===== src/rtl/apb_slave_mux_pkg.sv =====
// Shared definitions for the AHB-to-APB bridge: FSM encodings, default
// slave-map geometry and the bus width macros.
`ifndef PADDR_WIDTH
`define PADDR_WIDTH 32
`endif
`ifndef APB_DATA_WIDTH
`define APB_DATA_WIDTH 32
`endif

package apb_slave_mux_pkg;

  typedef enum logic [1:0] {
    ST_IDLE   = 2'd0,
    ST_SETUP  = 2'd1,
    ST_ACCESS = 2'd2
  } apb_state_e;

  localparam int DEF_NUM_SLAVES   = 4;
  localparam int DEF_SLV_IDX_W    = 3;
  localparam int DEF_SLV_ADDR_LSB = 12;
  localparam int DEF_TIMEOUT_CYC  = 16;

endpackage


===== src/rtl/apb_addr_decode.sv =====
// Combinational APB address decode: slave index field, mapped flag and
// one-hot slave selects gated by an enable.
module apb_addr_decode
  import apb_slave_mux_pkg::*;
#(
  parameter int NUM_SLAVES   = DEF_NUM_SLAVES,
  parameter int SLV_IDX_W    = DEF_SLV_IDX_W,
  parameter int SLV_ADDR_LSB = DEF_SLV_ADDR_LSB,
  parameter int PADDR_W      = `PADDR_WIDTH
) (
  input  logic [PADDR_W-1:0]    paddr,
  input  logic                  en,
  output logic [SLV_IDX_W-1:0]  idx,
  output logic                  mapped,
  output logic [NUM_SLAVES-1:0] sel
);

  // Only the index field matters here; the rest of the address is the slave offset.
  logic paddr_unused;
  assign paddr_unused = ^paddr;

  assign idx    = paddr[SLV_ADDR_LSB +: SLV_IDX_W];
  assign mapped = (32'(idx) < 32'(NUM_SLAVES));

  always_comb begin
    sel = '0;
    for (int i = 0; i < NUM_SLAVES; i++) begin
      sel[i] = en && (idx == SLV_IDX_W'(i));
    end
  end

endmodule


===== src/rtl/apb_slave_mux.sv =====
// APB fan-out/fan-in stage of the AHB-to-APB bridge: slave select decode,
// response mux, read-data capture and unmapped/timeout error termination.
`ifndef PADDR_WIDTH
`define PADDR_WIDTH 32
`endif
`ifndef APB_DATA_WIDTH
`define APB_DATA_WIDTH 32
`endif

module apb_slave_mux
  import apb_slave_mux_pkg::*;
#(
  parameter int NUM_SLAVES   = DEF_NUM_SLAVES,
  parameter int SLV_IDX_W    = DEF_SLV_IDX_W,
  parameter int SLV_ADDR_LSB = DEF_SLV_ADDR_LSB,
  parameter int TIMEOUT_CYC  = DEF_TIMEOUT_CYC,
  parameter int PADDR_W      = `PADDR_WIDTH,
  parameter int PDATA_W      = `APB_DATA_WIDTH
) (
  input  logic                          hclk,
  input  logic                          hreset_n,
  input  logic                          psel,
  input  logic                          penable,
  input  logic                          pwrite,
  input  logic [PADDR_W-1:0]            paddr,
  output logic [NUM_SLAVES-1:0]         psel_s,
  input  logic [NUM_SLAVES-1:0]         pready_s,
  input  logic [NUM_SLAVES-1:0]         pslverr_s,
  input  logic [NUM_SLAVES*PDATA_W-1:0] prdata_s,
  output logic                          pready_x,
  output logic                          pslverr_x,
  output logic [PDATA_W-1:0]            hrdata
);

  localparam int CNT_W = (TIMEOUT_CYC > 2) ? $clog2(TIMEOUT_CYC) : 1;

  apb_state_e           state;
  logic [SLV_IDX_W-1:0] sel_idx_q;
  logic                 unmapped_q;
  logic [CNT_W-1:0]     cnt;

  logic [SLV_IDX_W-1:0] idx;
  logic                 mapped;
  logic                 dec_en;
  logic                 slv_rdy;
  logic                 slv_err;
  logic [PDATA_W-1:0]   slv_rdata;
  logic                 timeout;
  logic                 done;
  logic                 rsp_err;
  logic                 new_xfer;

  // Selects stay quiet while reset is held, even if the bridge still drives psel.
  assign dec_en = psel && hreset_n;

  apb_addr_decode #(
    .NUM_SLAVES  (NUM_SLAVES),
    .SLV_IDX_W   (SLV_IDX_W),
    .SLV_ADDR_LSB(SLV_ADDR_LSB),
    .PADDR_W     (PADDR_W)
  ) u_addr_decode (
    .paddr (paddr),
    .en    (dec_en),
    .idx   (idx),
    .mapped(mapped),
    .sel   (psel_s)
  );

  always_comb begin
    slv_rdy   = 1'b0;
    slv_err   = 1'b0;
    slv_rdata = '0;
    for (int i = 0; i < NUM_SLAVES; i++) begin
      if (!unmapped_q && (sel_idx_q == SLV_IDX_W'(i))) begin
        slv_rdy   = pready_s[i];
        slv_err   = pslverr_s[i];
        slv_rdata = prdata_s[i*PDATA_W +: PDATA_W];
      end
    end
  end

  // A slave answering on the timeout cycle wins over the forced error.
  assign timeout   = (cnt == CNT_W'(TIMEOUT_CYC - 1));
  assign done      = (state == ST_ACCESS) && (unmapped_q || slv_rdy || timeout);
  assign rsp_err   = unmapped_q || slv_err || (timeout && !slv_rdy);
  assign pready_x  = done;
  assign pslverr_x = done && rsp_err;
  assign new_xfer  = psel && !penable;

  always_ff @(posedge hclk or negedge hreset_n) begin
    if (!hreset_n) begin
      state      <= ST_IDLE;
      sel_idx_q  <= '0;
      unmapped_q <= 1'b0;
      cnt        <= '0;
      hrdata     <= '0;
    end else begin
      case (state)
        ST_IDLE: begin
          if (new_xfer) begin
            state      <= ST_SETUP;
            sel_idx_q  <= idx;
            unmapped_q <= !mapped;
            cnt        <= '0;
          end
        end
        ST_SETUP: begin
          state <= psel ? ST_ACCESS : ST_IDLE;
        end
        ST_ACCESS: begin
          if (done) begin
            if (!pwrite) begin
              hrdata <= rsp_err ? '0 : slv_rdata;
            end
            if (new_xfer) begin
              state      <= ST_SETUP;
              sel_idx_q  <= idx;
              unmapped_q <= !mapped;
              cnt        <= '0;
            end else begin
              state <= ST_IDLE;
            end
          end else if (cnt != '1) begin
            cnt <= cnt + 1'b1;
          end
        end
        default: state <= ST_IDLE;
      endcase
    end
  end

endmodule


===== config.mk =====
export PLATFORM = asap7
export DESIGN_NAME = apb_slave_mux
export DESIGN_NICKNAME = d
export VERILOG_FILES = /design/src/rtl/apb_slave_mux_pkg.sv /design/src/rtl/apb_addr_decode.sv /design/src/rtl/apb_slave_mux.sv
export SDC_FILE = /design/constraint.sdc
export NUM_CORES = 1
export LEC_CHECK = 0
export ABC_CLOCK_PERIOD_IN_PS = 300
export BUFFER_PORTS_ARGS = -buffer_cell BUFx2_ASAP7_75t_R
export CAP_MARGIN = 15
export CORE_MARGIN = 1.2
export CORE_UTILIZATION = 50
export CORNER = BC
export CTS_BUF_LIST = BUFx8_ASAP7_75t_R BUFx16f_ASAP7_75t_R
export CTS_CLUSTER_DIAMETER = 20
export DETAILED_ROUTE_END_ITERATION = 8
export HOLD_SLACK_MARGIN = 12.0
export MAX_ROUTING_LAYER = M5
export PLACE_DENSITY = 0.89
export RECOVER_POWER = 50
export SETUP_SLACK_MARGIN = 5.0
export SYNTH_ARGS = -nofsm -noshare
export SYNTH_HDL_FRONTEND = slang
export SYNTH_SLANG_ARGS = --single-unit

===== constraint.sdc =====
# times in ps, capacitances in fF
create_clock -name hclk -period 300 [get_ports hclk]
set_input_delay 15 -clock hclk [delete_from_list [all_inputs] [get_ports hclk]]
set_output_delay 15 -clock hclk [all_outputs]
set_load 2 [all_outputs]

==> results.md, run 1 <==
- Crit path time final: 287 ps
- Worst path cell trace: BUFx3, AND2x4, AO221x2, BUFx3, NAND2x1, NOR2x1, BUFx2
- Main flop type after synthesis: DFFASRHQNx1
- Detail Route M4 WL: 204 um
- Leading area contributor after synthesis: DFFASRHQNx1
- Crit Path Category: flop to primary output
- Vias/cell: 7.01
- Clk Latency, worst-skew pair: 37 ps
- GRT M4 Usage: 0.0403
- GRT Resource Usage Total: 0.149
- Placed Instance Area: 60.0 um^2
- Slowest cell on the critical path: DFFASRHQNx1
- Most used cell, CP: BUFx3
- Synth unique cells: 24
- Initial Util: 0.520
- CP Capture Type: primary output
- WL M3: 626 um
- GR peak layer: M2
- Port Buffer Count: 181
- RD Place Congestion: 0.604
- # IOs: 211
- Synth Cell Area: 45.1 um^2
- Final setup violation count: 0
- HP Start: psel
- WHS: 15.8 ps
- Ranking of synthesized cells by area: DFFASRHQNx1, AO32x1, AND2x2
- Period Utilization, post-route: 0.957
- Vias in the first global route: 4368
- CTS tree: done
- Worst r2r src: sel_idx_q[1]
- Die Wd: 11.9 um
- Synth Area per Inst: 0.123 um^2
- Req. time, crit path: 285 ps
- Rows: 34
- Non-filler instance count after layout: 650
- Cells after DPL: 630
- Critical path peak fanout: 39
- Worst hold path type: input pin to flop
- Nets: 754
- Post-synthesis sequential area ratio: 0.344
- F_max: 3480 MHz
- Max Transition Viols Final: 0
- Crit path from: sel_idx_q[1]
- Ant diodes: 0
- Top-area cell type share of the netlist area: 0.344
- Max Buffers Root-to-Sink: 2
- Final hold violation count: 0
- Synth Instances: 368
- Worst-margin pin slew: 133 ps
- PwrDens: 14200 nW/um^2
- CP delay by family, top: buffers and inverters
- Synth async-reset ratio: 1.00
- Final core utilization: 0.716
- Clock sink count: 41
- Relative slew slack: 0.585
- Outcome: complete, no violations
- Die ar.: 142 um^2
- GR M2 Demand/Resource: 0.247
- Die height: 11.9 um
- Num CTS Buffers: 5
- Synth Warn #: 1
- Antenna viol nets, final: 0
- DR vias: 4558
- Post-DP HPWL: 1.04 mm
- Share of cells above drive strength 1: 0.548
- Setup TNS: 0 ps
- GRT M3 Usage: 0.228
- Final clock skew: 2.11 ps
- Max IR drop VDD: 6.20 mV
- P&R area growth vs syn: 37.6%
- Length of routed wiring on M2: 453 um
- Clk root buf: BUFx8
- Maxcap violations: 0
- Setup slack at placement: 34.5 ps
- Routed wire length: 1.40 mm
- Final WS setup: 13.0 ps
- Finished Cell Area: 62.1 um^2
- Gr ovfl total: 0
- Drt wl/cell: 2.16 um
- Crit start category: flop
- CP bufs+invs: 3
- Most frequent cell after synthesis: AND2x2
- Yosys reg bits: 41
- CTS clk-pin slew, worst paths: 15 ps
- RSZ-0062 raised after global routing: false
- Critical Path AT: 272 ps
- H-tree Lvls: 2
- Area of the core: 86.8 um^2
- Post-synth top cells: AND2x2, AO32x1, INVx1, DFFASRHQNx1, AO21x1
- Largest net degree at the start of global routing: 42
- Power, Total: 0.881 mW
- Drt drc: 0
- DR pass1 iterations: 4
- Initial DRC count: 116
- First-pass GRT wire length: 2.09 mm
- Crit path largest cell delay: 44 ps
- Static Leak: 34.5 nW
[logic make-up after synthesis]
group	Yosys count	share of synthesized area
buffers and inverters	80	0.110
AO/OA/AOI/OAI	144	0.344
AND/OR/NAND/NOR	101	0.197
flip-flops	41	0.344
XOR/XNOR	1	0.00355
other	1	0.000969
[timing repair]
item / in CTS / in global routing
setup endpoints to repair: 0 / 2
endpoints found under the hold margin: 45 / 0
setup buffers: 0 / 3
gates resized for setup: 0 / 1
hold buffers: 8 / 0
[power by group]
group	switching, mW	total (mW)	internal, mW
Clock	0.0804	0.163	0.0822
Combinational	0.241	0.473	0.233
Sequential	0.0251	0.245	0.220
[metal layers]
layer  up-vias  part of all wire
M7           -                 0
M3         455              0.45
M6           0                 0
M5           0             0.085
M2        2293              0.32
M4         100              0.15
M1        1710                 -
[worst register-to-register path, stage delays in order, from the launching register on]
cell and delay [ps]:
DFFASRHQNx1 44, BUFx3 35, AND2x4 31, AO221x2 31, BUFx3 37, NOR2x1 43
OAI22x1 21
[final timing paths]
path                       slack, ps      endpoint  depth (start not counted)
max                               13     pslverr_x                          7
min                               16      state[1]                          4
max reg2reg                       44  sel_idx_q[1]                          6
min reg2reg                       40        cnt[3]                          1
max in group asynchronous        243    hrdata[11]                          3
min in group asynchronous         33    hrdata[23]                          3
[placed cells by master, fill, tap and decap left out, types with 2 or more instances in the layout]
| master | count |
|---|---|
| AO221x1 | 3 |
| BUFx2 | 190 |
| OA21x2 | 33 |
| BUFx8 | 5 |
| NAND2x1 | 8 |
| AO21x1 | 36 |
| DFFASRHQNx1 | 41 |
| OA211x2 | 2 |
| OAI22x1 | 3 |
| TIEHIx1 | 41 |
| NOR2x1 | 8 |
| AND2x2 | 68 |
| BUFx3 | 10 |
| AO32x1 | 61 |
| BUFx6f | 2 |
| OR2x2 | 2 |
| INVx1 | 43 |
| AO22x1 | 3 |
| AOI21x1 | 2 |
| AND3x1 | 11 |
[sequential cells by signal (all words and copies together), names as in the netlist]
| register | cells |
|---|---|
| sel_idx_q | 3 |
| cnt | 4 |
| hrdata | 32 |
| state | 2 |
[area by class of cell]
class	count	area, um^2
flip-flops and latches	41	15.5
inverters	43	1.88
clock buffers	5	0.875
well taps	68	1.98
multi-input cells	247	24.8
fillers	500	24.6
clock inverters	3	0.262
tie cells	41	1.79
repair buffers	202	15.0
Power figures use the tool's default switching activity.
==> run 2: changes to the inputs <==
==> constraint.sdc (replaced) <==
# times in ps, capacitances in fF
create_clock -name hclk -period 300 [get_ports hclk]
set_input_delay 30 -clock hclk [delete_from_list [all_inputs] [get_ports hclk]]
set_output_delay 30 -clock hclk [all_outputs]
set_load 2 [all_outputs]
==> run 2 against run 1 <==
Compared with the run above:
- critical path depth unchanged
- maximum frequency up 1.1%
- clock-buffer cell count up 1
- largest cell class unchanged
- first-iteration DRC count up 66%
- highest routed layer unchanged
- via count down 2.9%
- global-route usage down 0.069 points
- non-clock buffer count down 7
- cell count down 1.2%
- core utilization down 0.74 points
- final area down 1.0%
==> results.md, run 2 (same netlist as run 1, synthesis figures left out) <==
- Nets: 746 (-1.1%)
- Routed wire length: 1.37 mm (-2.6%)
- Vias in the first global route: 4394 (+0.60%)
- Clk root buf: BUFx8
- Flop2flop setup slack: 37 ps (-7 ps)
- Outcome: complete, no violations
- WHS Path Cells: 3 (-1)
- Most frequent cells in the layout: BUFx2, AND2x2, AO32x1
- Clk Latency, worst-skew pair: 37 ps (about the same)
- Drt drc: 0 (unchanged)
- Crit Path Category: flop to primary output
- Worst-margin pin slew: 135 ps (+2.72 ps)
- Final clock skew: 2.08 ps (-0.0356 ps)
- Critical path peak fanout: 38 (-2.6%)
- RD Place Congestion: 0.618 (+2.4%)
- Power, Total: 0.877 mW (-0.46%)
- Post-DP HPWL: 1.06 mm (+1.9%)
- Max Transition Viols Final: 0 (unchanged)
- Share of cells above drive strength 1: 0.542 (-0.00630)
- Largest register FFs: 32 (unchanged)
- Post-cts resize count: 0 (unchanged)
- # IOs: 211 (unchanged)
- Clock sink count: 41 (unchanged)
- Critical Path AT: 254 ps (-18 ps)
- First-pass GRT wire length: 2.07 mm (-0.77%)
- Gr ovfl total: 0 (unchanged)
- Regs by FF count: hrdata (32), cnt (4), sel_idx_q (3)
- Reg2Reg Depth: 7 (+1)
- Setup slack at placement: 46.7 ps (+12.2 ps)
- Worst r2r src: sel_idx_q[0]
- Max IR drop VDD: 4.37 mV (-29%)
- Die Wd: 11.9 um (unchanged)
- HP Start: paddr[13]
- Vias/cell: 6.89 (-1.7%)
- Initial Util: 0.520 (unchanged)
- Commonest non-fill, non-tap cell in the layout: BUFx2
- Die height: 11.9 um (unchanged)
- P&R area growth vs syn: 36.2%
- Max Buffers Root-to-Sink: 2 (unchanged)
- DR pass1 iterations: 6 (+2)
- Placed Instance Area: 60.2 um^2 (+0.44%)
- Req. time, crit path: 270 ps (-15 ps)
- Hold Path Sink: sel_idx_q[1]
- Initial DRC count: 193 (+66%)
- WHS: 12.8 ps (-2.95 ps)
- CTS clk-pin slew, worst paths: 13 ps (-2 ps)
- Largest net degree at the start of global routing: 42 (unchanged)
- Antenna viol nets, final: 0 (unchanged)
- Final setup violation count: 0 (unchanged)
- CTS tree: done
- Num CTS Buffers: 5 (unchanged)
- Maxcap violations: 0 (unchanged)
- Die ar.: 142 um^2 (unchanged)
- Final hold violation count: 0 (unchanged)
- Drt wl/cell: 2.13 um (-1.4%)
- Crit path time final: 284 ps (-3.11 ps)
- Final WS setup: 16.1 ps (+3.11 ps)
- Period Utilization, post-route: 0.946 (-0.0104)
- Area of the core: 86.8 um^2 (unchanged)
- Setup bufs post-CTS: 0 (unchanged)
- H-tree Lvls: 2 (unchanged)
- Crit start category: flop
- Port Buffer Count: 181 (unchanged)
- RSZ-0062 raised after global routing: false
- DR vias: 4424 (-2.9%)
- F_max: 3520 MHz (+1.1%)
- Largest reg by FF count: hrdata
- GRT Resource Usage Total: 0.149 (-0.000686)
- Static Leak: 34.0 nW (-1.4%)
- Setup TNS: 0 ps (unchanged)
- Ant diodes: 0 (unchanged)
- Finished Cell Area: 61.5 um^2 (-1.0%)
- Rows: 34 (unchanged)
- PwrDens: 14300 nW/um^2 (+0.58%)
- R2r endpoint: hrdata[22]
- Relative slew slack: 0.577 (-0.00851)
- CP Capture Type: primary output
- Worst hold path type: input pin to flop
## run 2: how the worst max path moves through the flow
stage	start	end	slack [ps]	cells after the start
global route	sel_idx_q[0]	pslverr_x	9	7
detailed placement	sel_idx_q[0]	hrdata[1]	47	7
global placement	sel_idx_q[0]	hrdata[13]	49	7
CTS	sel_idx_q[0]	pslverr_x	19	7
finish	sel_idx_q[0]	pslverr_x	16	7
floorplan	sel_idx_q[1]	pslverr_x	98	7
## run 2: stage by stage
stage                     instances   util
final                           642  0.709
after global routing            642  0.709
after CTS                       642  0.709
after detailed placement        633  0.694
after global placement          633  0.694
after floorplan                 408      -
## run 2: final cells by class
class	count	area (um^2)
Fill cell	504	25.3
Multi-Input combinational cell	246	24.6
Sequential cell	41	15.5
Timing Repair Buffer	195	14.5
Tap cell	68	1.98
Inverter	43	1.88
Tie cell	41	1.79
Clock buffer	6	1.05
Clock inverter	2	0.117
## run 2: report_power, final
part | internal, mW | switching, mW
clock | 0.0929 | 0.0725
sequential | 0.221 | 0.0230
combinational | 0.229 | 0.239
## run 2: critical path, stage by stage, from the launching register on
cell	delay (ps)
DFFASRHQNx1	46
BUFx6f	25
AND2x2	23
AO21x1	17
AO221x2	48
NAND2x1	23
NOR2x1	11
BUFx2	17
## run 2: timing repair
action,in CTS,in global routing
hold endpoints to repair,1,0
setup endpoints to repair,0,0
hold buffers,1,0
## run 2: routing by layer
layer / track usage / vias up / wire length [um]
M1: - / 1691 / -
M2: 0.243 / 2210 / 425
M3: 0.225 / 415 / 603
M4: 0.0374 / 108 / 205
M5: 0.0544 / 0 / 132
M6: - / 0 / 0
M7: - / - / 0
